<file path="config.mk">
export PLATFORM = asap7
export DESIGN_NAME = gps_frame_ctrl
export DESIGN_NICKNAME = d
export VERILOG_FILES = /design/src/rtl/gps_frame_ctrl.sv
export SDC_FILE = /design/constraint.sdc
export NUM_CORES = 1
export LEC_CHECK = 0
export ABC_AREA = 1
export BUFFER_PORTS_ARGS = -buffer_cell BUFx2_ASAP7_75t_R
export CAP_MARGIN = 20
export CORE_ASPECT_RATIO = 0.6
export CORE_MARGIN = 1
export CORE_UTILIZATION = 55
export CORNER = BC
export CTS_CLUSTER_DIAMETER = 50
export CTS_CLUSTER_SIZE = 16
export DETAILED_ROUTE_END_ITERATION = 8
export PLACE_DENSITY = 0.89
export SYNTH_ARGS = -nofsm -noshare
export SYNTH_HDL_FRONTEND = slang
export SYNTH_SLANG_ARGS = --single-unit
export TNS_END_PERCENT = 50
</file>
<file path="constraint.sdc">
# times in ps, capacitances in fF
create_clock -name CLOCK_10M -period 280 [get_ports CLOCK_10M]
set_clock_uncertainty 15 [all_clocks]
set_input_delay 14 -clock CLOCK_10M [delete_from_list [all_inputs] [get_ports CLOCK_10M]]
set_output_delay 14 -clock CLOCK_10M [all_outputs]
set_load 3 [all_outputs]
</file>
<file path="src/rtl/gps_frame_ctrl.sv">
// rtl/gps_frame_ctrl.sv - sequences UART bytes into the "@@Ha" message buffer with header, checksum, terminator and timeout checks
//
// Ports:
//   CLOCK_10M   in   system clock
//   RESET       in   asynchronous reset, active-high
//   ENABLE      in   capture enable; low forces IDLE and discards any open frame
//   RDATA[7:0]  in   byte from UART_RX
//   VALID       in   UART_RX byte-valid level; one byte accepted per rising edge
//   WR_EN       out  buffer write strobe (one cycle)
//   WR_ADDR     out  buffer byte index
//   WR_DATA     out  buffer byte
//   BUSY        out  frame open (first '@' seen)
//   FRAME_DONE  out  one-cycle pulse: complete, valid frame stored
//   FRAME_ERR   out  one-cycle pulse: frame aborted
//   ERR_CODE    out  last error cause: 1 header, 2 checksum, 3 terminator, 4 timeout
//   FRAME_CNT   out  good-frame count, wraps
//   ERR_CNT     out  error count, saturates at 255

module gps_frame_ctrl #(
    parameter int         FRAME_LEN   = 154,
    parameter logic [7:0] HDR_ID0     = 8'h48,
    parameter logic [7:0] HDR_ID1     = 8'h61,
    parameter int         TIMEOUT_CYC = 20000
) (
    input  logic        CLOCK_10M,
    input  logic        RESET,
    input  logic        ENABLE,
    input  logic [7:0]  RDATA,
    input  logic        VALID,
    output logic        WR_EN,
    output logic [7:0]  WR_ADDR,
    output logic [7:0]  WR_DATA,
    output logic        BUSY,
    output logic        FRAME_DONE,
    output logic        FRAME_ERR,
    output logic [2:0]  ERR_CODE,
    output logic [15:0] FRAME_CNT,
    output logic [7:0]  ERR_CNT
);

    localparam logic [7:0] SYNC_BYTE = 8'h40;
    localparam logic [7:0] CR_BYTE   = 8'h0D;
    localparam logic [7:0] LF_BYTE   = 8'h0A;

    localparam logic [7:0] LAST_BODY = 8'(FRAME_LEN - 4);
    localparam logic [7:0] ADDR_CK   = 8'(FRAME_LEN - 3);
    localparam logic [7:0] ADDR_CR   = 8'(FRAME_LEN - 2);
    localparam logic [7:0] ADDR_LF   = 8'(FRAME_LEN - 1);

    localparam int GAP_W = $clog2(TIMEOUT_CYC + 1);
    // gap holds the number of cycles elapsed since the last accept cycle, so
    // the error is registered on the edge where it would reach TIMEOUT_CYC-1.
    localparam logic [GAP_W-1:0] GAP_LIMIT = GAP_W'(TIMEOUT_CYC - 2);

    typedef enum logic [3:0] {
        S_IDLE  = 4'd0,
        S_HUNT1 = 4'd1,
        S_HUNT2 = 4'd2,
        S_ID0   = 4'd3,
        S_ID1   = 4'd4,
        S_BODY  = 4'd5,
        S_CKSUM = 4'd6,
        S_CR    = 4'd7,
        S_LF    = 4'd8
    } state_t;

    state_t           state;
    logic             valid_q;
    logic [7:0]       idx;
    logic [7:0]       cksum;
    logic [GAP_W-1:0] gap;

    logic       accept;
    logic       in_frame;
    logic       err_hit;
    logic [2:0] err_code_c;

    assign accept   = VALID & ~valid_q;
    assign in_frame = (state != S_IDLE) && (state != S_HUNT1);

    // Error decode. An accepted byte always takes priority over the timeout.
    always_comb begin
        err_hit    = 1'b0;
        err_code_c = 3'd0;
        if (ENABLE) begin
            if (accept) begin
                case (state)
                    S_ID0: begin
                        if (RDATA != SYNC_BYTE && RDATA != HDR_ID0) begin
                            err_hit    = 1'b1;
                            err_code_c = 3'd1;
                        end
                    end
                    S_ID1: begin
                        if (RDATA != HDR_ID1) begin
                            err_hit    = 1'b1;
                            err_code_c = 3'd1;
                        end
                    end
                    S_CKSUM: begin
                        if (RDATA != cksum) begin
                            err_hit    = 1'b1;
                            err_code_c = 3'd2;
                        end
                    end
                    S_CR: begin
                        if (RDATA != CR_BYTE) begin
                            err_hit    = 1'b1;
                            err_code_c = 3'd3;
                        end
                    end
                    S_LF: begin
                        if (RDATA != LF_BYTE) begin
                            err_hit    = 1'b1;
                            err_code_c = 3'd3;
                        end
                    end
                    default: ;
                endcase
            end else if (in_frame && gap == GAP_LIMIT) begin
                err_hit    = 1'b1;
                err_code_c = 3'd4;
            end
        end
    end

    always_ff @(posedge CLOCK_10M or posedge RESET) begin
        if (RESET) begin
            state      <= S_IDLE;
            valid_q    <= 1'b0;
            idx        <= 8'd0;
            cksum      <= 8'd0;
            gap        <= '0;
            WR_EN      <= 1'b0;
            WR_ADDR    <= 8'd0;
            WR_DATA    <= 8'd0;
            BUSY       <= 1'b0;
            FRAME_DONE <= 1'b0;
            FRAME_ERR  <= 1'b0;
            ERR_CODE   <= 3'd0;
            FRAME_CNT  <= 16'd0;
            ERR_CNT    <= 8'd0;
        end else begin
            valid_q    <= VALID;
            WR_EN      <= 1'b0;
            FRAME_DONE <= 1'b0;
            FRAME_ERR  <= 1'b0;

            if (in_frame) begin
                gap <= accept ? GAP_W'(1) : gap + 1'b1;
            end

            if (!ENABLE) begin
                state <= S_IDLE;
                BUSY  <= 1'b0;
                gap   <= '0;
            end else if (err_hit) begin
                FRAME_ERR <= 1'b1;
                ERR_CODE  <= err_code_c;
                if (ERR_CNT != 8'hFF) begin
                    ERR_CNT <= ERR_CNT + 8'd1;
                end
                state <= S_HUNT1;
                BUSY  <= 1'b0;
                gap   <= '0;
            end else begin
                case (state)
                    S_IDLE: begin
                        state <= S_HUNT1;
                    end
                    S_HUNT1: begin
                        if (accept && RDATA == SYNC_BYTE) begin
                            WR_EN   <= 1'b1;
                            WR_ADDR <= 8'd0;
                            WR_DATA <= RDATA;
                            state   <= S_HUNT2;
                            BUSY    <= 1'b1;
                        end
                    end
                    S_HUNT2: begin
                        if (accept) begin
                            if (RDATA == SYNC_BYTE) begin
                                WR_EN   <= 1'b1;
                                WR_ADDR <= 8'd1;
                                WR_DATA <= RDATA;
                                cksum   <= 8'd0;
                                state   <= S_ID0;
                            end else begin
                                state <= S_HUNT1;
                                BUSY  <= 1'b0;
                                gap   <= '0;
                            end
                        end
                    end
                    S_ID0: begin
                        // Only '@' or HDR_ID0 reach here; other bytes are errors.
                        if (accept) begin
                            WR_EN   <= 1'b1;
                            WR_DATA <= RDATA;
                            if (RDATA == SYNC_BYTE) begin
                                WR_ADDR <= 8'd1;
                                cksum   <= 8'd0;
                            end else begin
                                WR_ADDR <= 8'd2;
                                cksum   <= RDATA;
                                state   <= S_ID1;
                            end
                        end
                    end
                    S_ID1: begin
                        if (accept) begin
                            WR_EN   <= 1'b1;
                            WR_ADDR <= 8'd3;
                            WR_DATA <= RDATA;
                            cksum   <= cksum ^ RDATA;
                            idx     <= 8'd4;
                            // The shortest legal frame has no body bytes.
                            state   <= (FRAME_LEN == 7) ? S_CKSUM : S_BODY;
                        end
                    end
                    S_BODY: begin
                        if (accept) begin
                            WR_EN   <= 1'b1;
                            WR_ADDR <= idx;
                            WR_DATA <= RDATA;
                            cksum   <= cksum ^ RDATA;
                            if (idx == LAST_BODY) begin
                                state <= S_CKSUM;
                            end else begin
                                idx <= idx + 8'd1;
                            end
                        end
                    end
                    S_CKSUM: begin
                        if (accept) begin
                            WR_EN   <= 1'b1;
                            WR_ADDR <= ADDR_CK;
                            WR_DATA <= RDATA;
                            state   <= S_CR;
                        end
                    end
                    S_CR: begin
                        if (accept) begin
                            WR_EN   <= 1'b1;
                            WR_ADDR <= ADDR_CR;
                            WR_DATA <= RDATA;
                            state   <= S_LF;
                        end
                    end
                    S_LF: begin
                        if (accept) begin
                            WR_EN      <= 1'b1;
                            WR_ADDR    <= ADDR_LF;
                            WR_DATA    <= RDATA;
                            FRAME_DONE <= 1'b1;
                            FRAME_CNT  <= FRAME_CNT + 16'd1;
                            state      <= S_HUNT1;
                            BUSY       <= 1'b0;
                            gap        <= '0;
                        end
                    end
                    default: begin
                        state <= S_IDLE;
                        BUSY  <= 1'b0;
                    end
                endcase
            end
        end
    end

endmodule

</file>
<file path="asap7_excerpts/config.mk">
# From asap7/config.mk (excerpt)
# A value set with ?= is a default, which the design's own settings replace.
export DONT_USE_CELLS          = *x1p*_ASAP7* *xp*_ASAP7*
export DONT_USE_CELLS          += SDF* ICG*
export MIN_ROUTING_LAYER       ?= M2
export MIN_CLK_ROUTING_LAYER   ?= M4
export MAX_ROUTING_LAYER       ?= M7
</file>
<file path="asap7_excerpts/tech.lef">
# From asap7/lef/asap7_tech_1x_201209.lef (excerpt)
LAYER M1
  TYPE ROUTING ;
  DIRECTION VERTICAL ;
  PITCH 0.036 ;
  WIDTH 0.018 ;
END M1
LAYER M2
  TYPE ROUTING ;
  DIRECTION HORIZONTAL ;
  WIDTH 0.018 ;
  PITCH 0.045 0.036 ;
END M2
LAYER M3
  TYPE ROUTING ;
  DIRECTION VERTICAL ;
  PITCH 0.036 ;
  WIDTH 0.018 ;
END M3
LAYER M4
  TYPE ROUTING ;
  DIRECTION HORIZONTAL ;
  PITCH 0.048 ;
  WIDTH 0.024 ;
END M4
LAYER M5
  TYPE ROUTING ;
  DIRECTION VERTICAL ;
  PITCH 0.048 ;
  WIDTH 0.024 ;
END M5
LAYER M6
  TYPE ROUTING ;
  DIRECTION HORIZONTAL ;
  PITCH 0.064 ;
  WIDTH 0.032 ;
END M6
LAYER M7
  TYPE ROUTING ;
  DIRECTION VERTICAL ;
  PITCH 0.064 ;
  WIDTH 0.032 ;
  TYPE ROUTING ;
  DIRECTION VERTICAL ;
END M7
# From asap7/lef/asap7sc7p5t_28_R_1x_220121a.lef (excerpt)
SITE asap7sc7p5t
  CLASS CORE ;
  SIZE 0.054 BY 0.270 ;
END asap7sc7p5t
</file>
<file path="asap7_excerpts/setRC.tcl">
# From asap7/setRC.tcl (excerpt)
# Resistance in kohm and capacitance in fF, per um of wire. Final timing uses extracted values instead.
set_layer_rc -layer M2 -resistance 4.62311E-02 -capacitance 1.84542E-01
set_layer_rc -layer M3 -resistance 3.63251E-02 -capacitance 1.53955E-01
set_layer_rc -layer M4 -resistance 2.03083E-02 -capacitance 1.89434E-01
set_layer_rc -layer M5 -resistance 1.93005E-02 -capacitance 1.71593E-01
set_layer_rc -layer M6 -resistance 1.18619E-02 -capacitance 1.76146E-01
set_layer_rc -layer M7 -resistance 1.25311E-02 -capacitance 1.47030E-01
set_wire_rc -signal -resistance 3.23151E-02 -capacitance 1.73323E-01
set_wire_rc -clock -resistance 5.13971E-02 -capacitance 1.44549E-01
</file>
<file path="asap7_excerpts/cells.lib">
/* An excerpt, not the whole library; the values are those that the flow read. It holds, for a
   selection of cell families, the type with the most instances after synthesis (run 1). It also
   covers part of the worst setup path after layout (run 1). Some of that path's arcs have their
   delay table, with only the index points near the path's slews and loads. Where several tables fit
   an arc's edges, the slowest sets its delay; tables that set no delay on this path are left out.
   The other tables are samples, cut to their first index points. All files have the units and
   conditions of the first. Everything else is left out. */
/* asap7/lib/NLDM/asap7sc7p5t_AO_RVT_FF_nldm_211120.lib.gz */
library (asap7sc7p5t_AO_RVT_FF_nldm_211120) {
  delay_model : table_lookup;
  capacitive_load_unit (1,ff);
  leakage_power_unit : "1pW";
  time_unit : "1ps";
  voltage_unit : "1V";
  input_threshold_pct_fall : 50;
  input_threshold_pct_rise : 50;
  nom_temperature : 0;
  nom_voltage : 0.77;
  output_threshold_pct_fall : 50;
  output_threshold_pct_rise : 50;
  slew_lower_threshold_pct_fall : 10;
  slew_lower_threshold_pct_rise : 10;
  slew_upper_threshold_pct_fall : 90;
  slew_upper_threshold_pct_rise : 90;
  operating_conditions (PVT_0P77V_0C) {
    process : 1;
    temperature : 0;
    voltage : 0.77;
  }
  lu_table_template (delay_template_7x7_x1) {
    variable_1 : input_net_transition;
    variable_2 : total_output_net_capacitance;
  }
  cell (AOI21x1_ASAP7_75t_R) {
    area : 0.11664;
    pin (Y) {
      direction : output;
      function : "(!A1 * !B) + (!A2 * !B)";
      timing () {
        related_pin : "B";
        timing_sense : negative_unate;
        timing_type : combinational;
        when : "(A1 * !A2)";
        cell_rise (delay_template_7x7_x1) {
          index_1 ("10, 20");
          index_2 ("0.72, 1.44, 2.88");
          values ( \
            "9.04459, 10.9626, 14.6989", \
            "11.4443, 13.8547, 17.8818" \
          );
        }
      }
    }
    pin (A1) {
      direction : input;
      capacitance : 1.23979;
    }
    pin (A2) {
      direction : input;
      capacitance : 1.08977;
    }
    pin (B) {
      direction : input;
      capacitance : 1.24162;
    }
  }
}
/* asap7/lib/NLDM/asap7sc7p5t_INVBUF_RVT_FF_nldm_220122.lib.gz */
library (asap7sc7p5t_INVBUF_RVT_FF_nldm_211120) {
  lu_table_template (delay_template_7x7_x1) {
    variable_1 : input_net_transition;
    variable_2 : total_output_net_capacitance;
  }
  cell (BUFx6f_ASAP7_75t_R) {
    area : 0.1458;
    pin (Y) {
      direction : output;
      function : "A";
      timing () {
        related_pin : "A";
        timing_sense : positive_unate;
        timing_type : combinational;
        cell_fall (delay_template_7x7_x1) {
          index_1 ("10, 20, 40");
          index_2 ("2.88, 5.76, 11.52");
          values ( \
            "13.3651, 14.9841, 17.745", \
            "16.4406, 18.0847, 20.795", \
            "20.8547, 22.59, 25.426" \
          );
        }
      }
    }
    pin (A) {
      direction : input;
      capacitance : 1.33316;
    }
  }
  cell (INVx1_ASAP7_75t_R) {
    area : 0.04374;
    leakage_power () {
      value : 32.6162;
    }
    pin (Y) {
      direction : output;
      function : "!A";
      timing () {
        related_pin : "A";
        timing_sense : negative_unate;
        timing_type : combinational;
        cell_fall (delay_template_7x7_x1) {
          index_1 ("10, 20, 40");
          index_2 ("0.72, 1.44");
          values ( \
            "5.91043, 7.93671", \
            "7.4414, 10.1602", \
            "9.35102, 13.0167" \
          );
        }
      }
    }
    pin (A) {
      direction : input;
      capacitance : 0.683716;
    }
  }
}
/* asap7/lib/NLDM/asap7sc7p5t_OA_RVT_FF_nldm_211120.lib.gz */
library (asap7sc7p5t_OA_RVT_FF_nldm_211120) {
  lu_table_template (delay_template_7x7_x1) {
    variable_1 : input_net_transition;
    variable_2 : total_output_net_capacitance;
  }
  cell (OAI21x1_ASAP7_75t_R) {
    area : 0.11664;
    pin (Y) {
      direction : output;
      function : "(!A1 * !A2) + (!B)";
      timing () {
        related_pin : "A2";
        timing_sense : negative_unate;
        timing_type : combinational;
        cell_rise (delay_template_7x7_x1) {
          index_1 ("10, 20, 40");
          index_2 ("1.44, 2.88");
          values ( \
            "10.7015, 14.4116", \
            "12.7978, 16.8088", \
            "15.9262, 20.5735" \
          );
        }
      }
    }
    pin (A1) {
      direction : input;
      capacitance : 1.23921;
    }
    pin (A2) {
      direction : input;
      capacitance : 1.07892;
    }
    pin (B) {
      direction : input;
      capacitance : 1.37889;
    }
  }
}
/* asap7/lib/NLDM/asap7sc7p5t_SIMPLE_RVT_FF_nldm_211120.lib.gz */
library (asap7sc7p5t_SIMPLE_RVT_FF_nldm_250407) {
  lu_table_template (delay_template_7x7) {
    variable_1 : input_net_transition;
    variable_2 : total_output_net_capacitance;
  }
  power_lut_template (power_template_7x7) {
    variable_1 : input_transition_time;
    variable_2 : total_output_net_capacitance;
  }
  cell (NAND2x1_ASAP7_75t_R) {
    area : 0.08748;
    cell_leakage_power : 73.0228;
    leakage_power () {
      value : 73.0228;
    }
    pin (Y) {
      direction : output;
      function : "(!A) + (!B)";
    }
    pin (A) {
      direction : input;
      capacitance : 1.07898;
    }
    pin (B) {
      direction : input;
      capacitance : 1.08055;
    }
  }
  cell (NAND3x2_ASAP7_75t_R) {
    area : 0.2916;
    pin (Y) {
      direction : output;
      function : "(!A) + (!B) + (!C)";
      timing () {
        related_pin : "A";
        timing_sense : negative_unate;
        timing_type : combinational;
        cell_fall (delay_template_7x7) {
          index_1 ("20, 40");
          index_2 ("2.88, 5.76");
          values ( \
            "10.3867, 14.1111", \
            "12.5646, 17.4799" \
          );
        }
      }
    }
    pin (A) {
      direction : input;
      capacitance : 2.8911;
    }
    pin (B) {
      direction : input;
      capacitance : 2.82094;
    }
    pin (C) {
      direction : input;
      capacitance : 2.6173;
    }
  }
  cell (NOR2x1_ASAP7_75t_R) {
    area : 0.08748;
    cell_leakage_power : 45.8729;
    leakage_power () {
      value : 45.8729;
    }
    pin (Y) {
      direction : output;
      function : "(!A * !B)";
      internal_power () {
        related_pin : "B";
        rise_power (power_template_7x7) {
          index_1 ("5, 10, 20");
          index_2 ("0.72, 1.44, 2.88");
          values ( \
            "0.582777, 0.596245, 0.607077", \
            "0.567803, 0.578972, 0.593691", \
            "0.565157, 0.570824, 0.580211" \
          );
        }
      }
    }
    pin (A) {
      direction : input;
      capacitance : 1.08944;
    }
    pin (B) {
      direction : input;
      capacitance : 1.10419;
    }
  }
  cell (NOR2x2_ASAP7_75t_R) {
    area : 0.1458;
    pin (Y) {
      direction : output;
      function : "(!A * !B)";
      timing () {
        related_pin : "B";
        timing_sense : negative_unate;
        timing_type : combinational;
        cell_fall (delay_template_7x7) {
          index_1 ("10, 20");
          index_2 ("2.88, 5.76, 11.52, 23.04");
          values ( \
            "9.18673, 12.7118, 19.545, 33.0224", \
            "11.553, 15.7468, 22.679, 36.2024" \
          );
        }
      }
    }
    pin (A) {
      direction : input;
      capacitance : 2.10831;
    }
    pin (B) {
      direction : input;
      capacitance : 2.22658;
    }
  }
}
/* asap7/lib/NLDM/asap7sc7p5t_SEQ_RVT_FF_nldm_220123.lib */
library (asap7sc7p5t_SEQ_RVT_FF_nldm_220123) {
  power_lut_template (passive_power_template_7x1) {
    variable_1 : input_transition_time;
  }
  cell (DFFASRHQNx1_ASAP7_75t_R) {
    area : 0.37908;
    leakage_power () {
      value : 190.671;
    }
    pin (QN) {
      direction : output;
      function : "IQN";
    }
    pin (CLK) {
      direction : input;
      capacitance : 0.503152;
      internal_power () {
        when : "(!D * !RESETN * !SETN * !QN)";
        rise_power (passive_power_template_7x1) {
          index_1 ("5, 10");
          values ( \
            "0.3345, 0.32966" \
          );
        }
      }
    }
    pin (D) {
      direction : input;
      capacitance : 0.623429;
    }
    pin (RESETN) {
      direction : input;
      capacitance : 0.802909;
    }
    pin (SETN) {
      direction : input;
      capacitance : 1.16446;
    }
    ff (IQN,IQNN) {
      clear : "!SETN";
      clocked_on : "CLK";
      next_state : "!D";
      preset : "!RESETN";
    }
  }
}
</file>
== Use of the excerpt's cells after synthesis (run 1) ==
{| class="wikitable"
|+ Instances and area
! library cell !! number !! total area (µm²)
|-
| INVx1 || 101 || 4.418
|-
| NOR2x1 || 93 || 8.136
|-
| NAND2x1 || 91 || 7.961
|-
| DFFASRHQNx1 || 83 || 31.464
|-
| OAI21x1 || 43 || 5.016
|-
| AOI21x1 || 18 || 2.100
|-
| NOR2x2 || 7 || 1.021
|-
| BUFx6f || 5 || 0.729
|-
| NAND3x2 || 2 || 0.583
|-
| types not in the excerpt (25) || 200 || 23.430
|-
| total || 643 || 84.856
|}

== Worst setup path after layout (run 1), arc by arc ==
With extracted wires. A load is pins plus wire; the timer also models wire resistance, so a delay can differ from the table's value at that load.

* Path kind: register -> register
* Clock arrival at the launching flip-flop: 49.3 ps

{| class="wikitable"
|+ Arcs
! library cell !! pins !! transitions !! input wire delay (ps) !! input transition (ps) !! fanout !! output load (fF) !! arc delay (ps)
|-
| DFFASRHQNx1 || CLK to QN || rise to fall || 0.0 || 20.6 || 4 || 5.38 || 59.3
|-
| INVx4 || A to Y || fall to rise || 0.5 || 40.4 || 3 || 4.34 || 12.9
|-
| NOR2x2 || B to Y || rise to fall || 0.5 || 16.7 || 4 || 5.86 || 14.6
|-
| NAND2x2 || A to Y || fall to rise || 0.6 || 27.6 || 3 || 5.07 || 19.6
|-
| NAND2x2 || A to Y || rise to fall || 1.0 || 24.8 || 3 || 3.24 || 10.3
|-
| OAI21x1 || A2 to Y || fall to rise || 0.3 || 13.9 || 2 || 2.09 || 13.2
|-
| INVx1 || A to Y || rise to fall || 0.1 || 18.6 || 1 || 1.27 || 9.2
|-
| AOI21x1 || A2 to Y || fall to rise || 0.1 || 11.0 || 3 || 4.84 || 19.5
|-
| NAND3x2 || A to Y || rise to fall || 0.2 || 35.7 || 2 || 4.39 || 14.4
|-
| BUFx6f || A to Y || fall to fall || 0.3 || 21.2 || 7 || 10.56 || 20.0
|-
| AOI21x1 || B to Y || fall to rise || 1.4 || 14.5 || 2 || 2.60 || 15.3
|-
| BUFx3 || A to Y || rise to rise || 0.3 || 22.8 || 6 || 5.96 || 20.9
|-
| AND3x1 || A to Y || rise to rise || 0.4 || 15.7 || 1 || 0.67 || 18.6
|}

* Arrival time: 302.9 ps
* Data required time: 300.1 ps
* Slack: -2.8 ps

==> results of run 1 <==
==> flip-flops by register name, indices dropped and copies added (netlist names) <==
| signal | flops |
|---|---|
| WR_EN | 1 |
| WR_ADDR | 8 |
| FRAME_CNT | 16 |
| WR_DATA | 8 |
| ERR_CODE | 3 |
| idx | 8 |
| gap | 15 |
| BUSY | 1 |
| FRAME_DONE | 1 |
| FRAME_ERR | 1 |
| cksum | 8 |
| ERR_CNT | 8 |
| state | 4 |
| valid_q | 1 |
==> layer usage <==
| metal | track usage | routed length, µm | up-vias |
|---|---|---|---|
| M5 | 0.01942 | 39 | 0 |
| M6 | 0 | 0 | 0 |
| M4 | 0.03363 | 274 | 51 |
| M7 | 0 | 0 | - |
| M1 | - | - | 2342 |
| M3 | 0.1740 | 772 | 498 |
| M2 | 0.2485 | 620 | 3287 |
==> per-stage QoR <==
step                        util  total power, mW
after floorplan                -            1.957
after global placement    0.6359            2.191
after detailed placement  0.6359            2.211
after CTS                 0.6665            2.506
after global routing      0.6769            2.614
final                     0.6769            2.535
==> power by group through the flow <==
stage          combinational [mW]  clock [mW]  sequential (mW)
2_1_floorplan                1.21           0            0.744
4_1_cts                      1.45       0.292            0.761
3_3_place_gp                 1.42           0            0.770
3_5_place_dp                 1.44           0            0.773
5_1_grt                      1.54       0.305            0.772
6_report                     1.48       0.290            0.762
==> final cells by class <==
class                      count  area (µm²)
timing repair buffer         142       11.58
multi-input combinational    430       46.69
clock buffer                  10       1.152
clock inverter                 6      0.7582
fill                         702       48.80
inverter                     108       4.943
tie                           83       3.630
sequential                    83       31.46
tap                           70       2.041
==> critical path, delay by kind of cell, from the launching register on <==
kind | cells | cell delay (ps)
AND/OR/NAND/NOR | 5 | 77
buffers and inverters | 4 | 63
flip-flops | 1 | 59
AO/OA/AOI/OAI | 3 | 48
==> cells in the mapped netlist, drive strengths merged <==
library cell | n | share of area
AOI22 | 1 | 0.0017
AND2 | 16 | 0.016
AOI211 | 2 | 0.0041
NAND2 | 99 | 0.11
OR2 | 2 | 0.0021
AO22 | 1 | 0.0015
TIEHI | 1 | 0.00052
NAND3 | 13 | 0.028
OAI21 | 43 | 0.059
OA211 | 1 | 0.0014
NOR2 | 100 | 0.11
AO21 | 30 | 0.031
BUF | 23 | 0.030
AOI21 | 18 | 0.025
XNOR2 | 8 | 0.015
OR4 | 2 | 0.0024
AND4 | 1 | 0.0012
INV | 108 | 0.057
AND3 | 19 | 0.020
XOR2 | 31 | 0.059
DFFASRHQN | 83 | 0.37
AO32 | 8 | 0.011
NOR3 | 8 | 0.018
AO221 | 1 | 0.0017
OA21 | 24 | 0.029
==> path summary, 6_finish.rpt <==
| check | start | to |
|---|---|---|
| worst min register to register | FRAME_CNT[3] | FRAME_CNT[3] |
| max in group asynchronous | RESET | cksum[1] |
| min in group asynchronous | RESET | WR_ADDR[4] |
| worst max-delay path | state[3] | gap[2] |
| worst max register to register | state[3] | gap[2] |
| worst min-delay path | ENABLE | FRAME_DONE |
==> what timing repair did <==
item / 4_1_cts / 5_1_grt
pin swaps: 0 / 27
cloned: 0 / 3
setup buffers: 1 / 8
hold endpoints to repair: 42 / 0
hold buffers: 36 / 0
resized for setup: 0 / 11
setup endpoints to repair: 18 / 53
==> cells by family (layout without fill, tap and decap cells) <==
group | after synthesis | in the layout | synth area share
XOR/XNOR | 39 | 39 | 0.07371
other | 1 | 83 | 0.0005155
buffers and inverters | 131 | 266 | 0.08677
AO/OA/AOI/OAI | 129 | 129 | 0.1651
flip-flops | 83 | 83 | 0.3708
AND/OR/NAND/NOR | 260 | 262 | 0.3031
==> flow_summary.toml, run 1 <==
[status]
status = "complete, but fails checks"
failed_checks = "setup timing"

[hold_path]
worstHoldPathType = "input pin to flip-flop"
hold_path_depth = 4

[synthesis]
ys_warn_count = 1
synth-seq-cells = 83
avgSynthCellArea_um2 = 0.1320
yosysUniqueCellTypes = 34
seq_area_frac_synth = 0.3708
synthCells = 643
syn-cell-area_um2 = 84.86

[timing]
fin_tns_setup_ps = -4.904
slew_violations = 0
slew_headroom = 0.6831
timing_hold_violations_final = 0
grt_setup_unrepaired = "true"
worst_slew_pin_slew_ps = 101.4
holdWs_ps = 0.2009
setup_viol = 6
period_share = 1.010
setup_ws_ps = -2.773
fin_crit_ps = 282.8
fmax_mhz = 3536

[worst_setup_path]
worstPathArrival_ps = 303
cp_slowest_cell = "DFFASRHQNx1"
path_cells = "INVx4 -> NOR2x2 -> NAND2x2 -> NAND2x2 -> OAI21x1 -> INVx1 -> AOI21x1 -> NAND3x2 -> BUFx6f -> AOI21x1 -> BUFx3 -> AND3x1"
worstPathMaxFanout = 7
worstPathRequired_ps = 300
crit_path_end_kind = "flip-flop"
cpPeakStageDelay_ps = 59
cp-start-kind = "flip-flop"
rrSetupSlack_ps = -3
r2r_cells = 12
crit_type = "flip-flop to flip-flop"

[clock_network]
cts.sinks = 83
clock_latency_ps = 50
cts_buffer_depth = 2
cts_htree_levels = 3
tritoncts = "done"
cts_buffers = 9
clock-root-buffer = "BUFx4"
path_clk_slew_ps = 22

[place]
portBuffers = 58
placement.cell_area_um2 = 96.05
hpwl_mm = 1.255
place_congestion = 0.5830
place_inst = 868
place_ws_ps = 2.204

[routing]
vias = 6178
drt_iter0_markers = 106
firstDrtPassIters = 4
post-route-drc-count = 0
ant_nets = 0
wl_mm = 1.706
via_per_inst = 6.629
detail_route.wl_per_cell_um = 1.830

[finish]
area_growth_pct = 20.50
final_common_cell = "INVx1"
n_antenna_cell = 0
final_nets = 869
instances_no_fill = 932
final_cell_area_um2 = 102.3
layout_common_cells = "INVx1 (95), BUFx2 (94), NOR2x1 (93)"
drive_gt1_frac = 0.3225

[global_route]
grt_start_max_net_pins = 64
grt_usage = 0.09635
grt_pass1_vias = 5481
grt-ovfl-total = 0
grt_pass1_wl_mm = 2.622

[floorplan]
rows = 35
die_h_um = 11.62
die_area_um2 = 209.6
io_pins = 59
start_util = 0.5618
core_um2 = 151.0
die_w_um = 18.04

[power_and_ir_drop]
peakVddDrop_mv = 13.11
leakage_nw = 57.42
power.density_nw_per_um2 = 24790
p_switching_mw = 1.117
clkPwrFrac = 0.115
seq_power_share = 0.301
intPower_mw = 1.418
comb_power_share = 0.585
swShare = 0.4406

[run]
drv_cap = 0
(Power assumes the default switching activity.)
==> run 2, diff against run 1 <==
Settings changed: CELL_PAD_IN_SITES_DETAIL_PLACEMENT set to 1, CELL_PAD_IN_SITES_GLOBAL_PLACEMENT set to 2, CORE_MARGIN 1 to 1.5, CORE_UTILIZATION 55 to 36, PLACE_DENSITY 0.89 to 0.88.
==> run 2 against run 1 <==
  * Via count decreased by 1.5%
  * Largest cell class unchanged
  * Cell count rose by 3.3%
  * Largest power group unchanged
  * Routed wire length grew 9.0%
  * Critical endpoint is now FRAME_CNT[0]
  * The run now ends clean
==> flow_summary.toml, run 2 (same netlist as run 1, synthesis figures left out) <==
[worst_setup_path]
crit_type = "flip-flop to flip-flop"
r2r_cells = 11
crit_buf_inv = 2
crit_path_end_kind = "flip-flop"
worstPathMaxFanout = 8
cpPeakStageDelay_ps = 62
cp-start-kind = "flip-flop"
rrSetupSlack_ps = 0.4
r2r_start = "state[3]"
startpoint = "state[3]"
crit_end = "FRAME_CNT[0]"
worstPathArrival_ps = 301
crit_cells = 11
crit_family = "simple AND/OR/NAND/NOR gates"
cp_slowest_cell = "DFFASRHQNx1"
worstPathRequired_ps = 301
path_cells = "BUFx3 -> NOR2x2 -> NAND2x2 -> NAND2x2 -> NAND2x1 -> NAND2x1 -> OAI21x1 -> NAND3x2 -> NOR3x2 -> BUFx3 -> XOR2x2"
r2r-end = "FRAME_CNT[0]"

[finish]
drive_gt1_frac = 0.3364
instances_no_fill = 963
layout_common_cells = "INVx1 (96), BUFx2 (92), NOR2x1 (91)"
largest_reg_flops = 16
reg.largest.list = "FRAME_CNT: 16 flops, gap: 15 flops"
fillers = 1557
final_nets = 884
n_antenna_cell = 0
final_common_cell = "INVx1"
regMostFlops = "FRAME_CNT"
area_growth_pct = 22.92

[power_and_ir_drop]
p_total_mw = 2.570
swShare = 0.4375
clkPwrFrac = 0.111
leakage_nw = 59.43
peakVddDrop_mv = 5.627
power.density_nw_per_um2 = 24640
seq_power_share = 0.296
p_switching_mw = 1.124
intPower_mw = 1.446
comb_power_share = 0.593

[floorplan]
die_area_um2 = 339.8
rows = 43
start_util = 0.3698
io_pins = 59
die_w_um = 22.82
core_um2 = 229.5
die_h_um = 14.89

[timing]
grt_setup_unrepaired = "true"
slew_headroom = 0.6373
worst_slew_pin_slew_ps = 116.1
period_share = 0.9984
fin_crit_ps = 279.6
fmax_mhz = 3577
slew_violations = 0
setup_viol = 0
timing_hold_violations_final = 0

[global_route]
grt-ovfl-total = 0
grt_pass1_vias = 5594
grt_usage = 0.06622
grt_pass1_wl_mm = 2.920
grt_start_max_net_pins = 62

[clock_network]
cts_buffer_depth = 2
cts_buffers = 9
cts.sinks = 83
clock_latency_ps = 51
cts_htree_levels = 3
path_clk_slew_ps = 21
tritoncts = "done"
clock-root-buffer = "BUFx4"

[place]
portBuffers = 58
place_inst = 891
place_congestion = 0.5575
hpwl_mm = 1.424

[routing]
ant_nets = 0
vias = 6087
detail_route.wl_per_cell_um = 1.931
via_per_inst = 6.321
firstDrtPassIters = 4
post-route-drc-count = 0
wl_mm = 1.860
drt_iter0_markers = 63

[status]
status = "completed"

[run]
drv_cap = 0

[hold_path]
worstHoldPathType = "input pin to flip-flop"
-- run 2: changes by cell type in the layout (fill, tap and decap cells not counted), moves of 2 or more --
cell,previous run,this run
BUFx2,94,92
BUFx3,39,56
INVx2,12,9
NOR2x1,93,91
NOR2x2,8,10
-- run 2: worst min path at each step --
stage	start	to	slack, ps	cells after the start
after floorplan	VALID	valid_q	-11	0
after global placement	VALID	valid_q	3	1
after CTS	RDATA[1]	WR_DATA[1]	0.09	5
after detailed placement	VALID	valid_q	3	1
final	RDATA[1]	WR_DATA[1]	2	5
after global routing	RDATA[1]	WR_DATA[1]	1	5
-- run 2: metrics by stage --
step | area (µm²) | setup TNS (ps) | hold slack [ps] | setup WS (ps) | utilization
after global placement | 97.19 | 0 | 2.680 | 2.118 | 0.4236
after global routing | 104.3 | -125.3 | 1.001 | -6.257 | 0.4546
after detailed placement | 97.19 | -0.9508 | 2.931 | -0.8322 | 0.4236
after floorplan | 88.62 | -10.22 | -10.97 | -4.812 | -
after CTS | 102.1 | 0 | 0.09456 | 1.016 | 0.4448
final | 104.3 | 0 | 2.233 | 0.4347 | 0.4546
-- run 2: area by class of cell --
class	instances	area (µm²)	share of cell area
tap	86	2.508	0.02404
clock buffer	10	1.094	0.01048
timing repair buffer	157	13.03	0.1250
inverter	108	4.972	0.04767
tie	83	3.630	0.03481
multi-input combinational	430	46.82	0.4488
sequential	83	31.46	0.3016
clock inverter	6	0.7873	0.007548
-- run 2: what timing repair did --
| item | in CTS | in global routing |
|---|---|---|
| hold buffers | 33 | 1 |
| setup buffers | 4 | 15 |
| pin swaps | 1 | 29 |
| hold endpoints to repair | 43 | 2 |
| resized for setup | 4 | 13 |
| gates cloned | 0 | 3 |
| endpoints found under the setup margin | 31 | 50 |
-- run 2: layer usage --
layer  track usage  up-vias  routed length, µm
M2          0.1764     3385                846
M7               0        -                  0
M5         0.01355        2                 43
M4         0.02403       47                180
M6               0        0                  0
M3          0.1115      282                789
M1               -     2371                  -
-- run 2: power groups by stage --
stage | registers, mW | logic (mW) | clock network [mW]
final | 0.760 | 1.52 | 0.286
after floorplan | 0.744 | 1.21 | 0
after detailed placement | 0.780 | 1.46 | 0
after CTS | 0.766 | 1.49 | 0.292
after global routing | 0.772 | 1.60 | 0.304
after global placement | 0.777 | 1.45 | 0
-- run 2: worst reg2reg max path: stages, from the launching register on --
cell	delay, ps
DFFASRHQNx1	62
BUFx3	24
NOR2x2	9
NAND2x2	10
NAND2x2	15
NAND2x1	8
NAND2x1	12
OAI21x1	16
NAND3x2	24
NOR3x2	19
BUFx3	24
XOR2x2	28
==> run 3, diff against run 2 <==
Settings changed: HOLD_SLACK_MARGIN set to 6.0.
==> run 3 against run 2 <==
  * The flow now finishes with violations (setup timing)
  * Count of clock-buffer cells in the layout is the same
  * Sequential share of layout area shrank 0.097 points
  * Register-to-register slack is essentially flat
  * Combinational power is essentially flat
  * Utilization grew 0.15 points
  * Die area is the same
  * Clock power is essentially flat
  * Critical path depth is the same
  * Non-clock buffer count grew 5
  * Sequential power is essentially flat
  * Final area grew 0.32%
  * Worst hold slack gained 4.9 ps
  * Critical endpoint unchanged
==> flow_summary.toml, run 3 (same netlist as run 1, synthesis figures left out) <==
[timing]
setup_viol = 1
setup_ws_ps = -0.2741
grt_setup_unrepaired = "true"
fmax_mhz = 3568
worst_slew_pin_slew_ps = 128.6
fin_tns_setup_ps = -0.2741
fin_crit_ps = 280.3
timing_hold_violations_final = 0
period_share = 1.001
slew_headroom = 0.5983
slew_violations = 0

[worst_setup_path]
crit_path_end_kind = "flip-flop"
worstPathMaxFanout = 8
crit_buf_inv = 2
crit_family = "simple AND/OR/NAND/NOR gates"
r2r_start = "state[3]"
r2r-end = "FRAME_CNT[0]"
rrSetupSlack_ps = -0.3
cp-start-kind = "flip-flop"
r2r_cells = 11
path_cells = "BUFx3 -> NOR2x2 -> NAND2x2 -> NAND2x2 -> NAND2x1 -> NAND2x1 -> OAI21x1 -> NAND3x2 -> NOR3x2 -> BUFx3 -> XOR2x2"
worstPathRequired_ps = 301
cp_slowest_cell = "DFFASRHQNx1"
worstPathArrival_ps = 301
cpPeakStageDelay_ps = 63
crit_type = "flip-flop to flip-flop"

[routing]
post-route-drc-count = 0
via_per_inst = 6.333
wl_mm = 1.867
ant_nets = 0
detail_route.wl_per_cell_um = 1.929
drt_iter0_markers = 70
vias = 6130
firstDrtPassIters = 3

[hold_path]
worstHoldPathType = "input pin to flip-flop"
holdPathEnd = "WR_DATA[4]"
hold_path_depth = 6
hp-start = "RDATA[4]"

[finish]
fillers = 1559
final_common_cell = "BUFx2"
final_cell_area_um2 = 104.6
n_antenna_cell = 0
largest_reg_flops = 16
final_nets = 889
layout_common_cells = "BUFx2 (97), INVx1 (96), NOR2x1 (91)"
reg.largest.list = "FRAME_CNT: 16 flops, gap: 15 flops"
area_growth_pct = 23.32
regMostFlops = "FRAME_CNT"
drive_gt1_frac = 0.3413

[status]
failed_checks = "setup timing"
status = "complete, but fails checks"

[global_route]
grt_start_max_net_pins = 62
grt_pass1_vias = 5594
grt-ovfl-total = 0
grt_usage = 0.06642
grt_pass1_wl_mm = 2.926

[power_and_ir_drop]
swShare = 0.4372
clkPwrFrac = 0.111
peakVddDrop_mv = 5.622
comb_power_share = 0.594
seq_power_share = 0.295
power.density_nw_per_um2 = 24600
leakage_nw = 59.64
intPower_mw = 1.449
p_switching_mw = 1.125

[floorplan]
io_pins = 59
start_util = 0.3698
core_um2 = 229.5
die_w_um = 22.82
die_area_um2 = 339.8
rows = 43
die_h_um = 14.89

[clock_network]
path_clk_slew_ps = 20
clock_latency_ps = 51
cts.sinks = 83
cts_buffers = 9
tritoncts = "done"
clock-root-buffer = "BUFx4"
cts_buffer_depth = 2
cts_htree_levels = 3

[place]
place_ws_ps = -0.8322
hpwl_mm = 1.424
place_congestion = 0.5575
placement.cell_area_um2 = 97.19
portBuffers = 58

[run]
drv_cap = 0
[run 3: cell count changes in the layout (fill, tap and decap cells not counted), sizes merged]
cell and change:
BUF +5
[run 3: what timing repair did]
item                                    4_1_cts  5_1_grt
setup buffers                                 4       15
endpoints found under the setup margin       31       50
cloned                                        0        3
pin swaps                                     1       28
resized for setup                             4       10
hold endpoints to repair                     55        4
hold buffers                                 37        2
[run 3: tightest hold or removal path: cells and delay by family]
family | cells | cell delay [ps]
AOI/OAI and AO/OA | 1 | 6
buffers and inverters | 5 | 65
[run 3: final cells by class]
| cell class | instances | area [µm²] | share of cell area |
|---|---|---|---|
| multi-input cells | 430 | 46.76 | 0.4468 |
| flip-flops and latches | 83 | 31.46 | 0.3007 |
| repair buffers | 162 | 13.46 | 0.1286 |
| inverters | 108 | 4.943 | 0.04723 |
| tie cells | 83 | 3.630 | 0.03469 |
| well taps | 86 | 2.508 | 0.02397 |
| clock buffers | 10 | 1.094 | 0.01045 |
| clock inverters | 6 | 0.7873 | 0.007524 |
[run 3: power groups by stage]
stage / Sequential, mW / Combinational [mW] / Clock [mW]
final: 0.760 / 1.53 / 0.286
after global routing: 0.772 / 1.60 / 0.304
after CTS: 0.766 / 1.49 / 0.292
after detailed placement: 0.780 / 1.46 / 0
after global placement: 0.777 / 1.45 / 0
after floorplan: 0.744 / 1.21 / 0
[run 3: worst max-delay path by stage]
stage	start	to	depth (start not counted)
3_3_place_gp	state[2]	cksum[6]	11
6_report	state[3]	FRAME_CNT[0]	11
5_1_grt	state[3]	state[2]	13
3_5_place_dp	state[2]	cksum[0]	11
4_1_cts	state[3]	ERR_CNT[6]	12
2_1_floorplan	state[2]	gap[13]	12
[run 3: per-stage QoR]
step / power (mW) / hold slack, ps / util / std cells
after detailed placement: 2.239 / 2.931 / 0.4236 / 891
after global placement: 2.226 / 2.680 / 0.4236 / 891
final: 2.574 / 7.148 / 0.4560 / 968
after floorplan: 1.957 / -10.97 / - / 725
after CTS: 2.544 / 6.101 / 0.4461 / 948
after global routing: 2.678 / 7.879 / 0.4560 / 968
[run 3: per-layer routing]
metal | vias to the layer above | track usage | wire (µm)
M1 | 2382 | - | -
M2 | 3417 | 0.1797 | 858
M3 | 286 | 0.1115 | 785
M4 | 45 | 0.02179 | 179
M5 | 0 | 0.01331 | 42
M6 | 0 | 0 | 0
M7 | - | 0 | 0
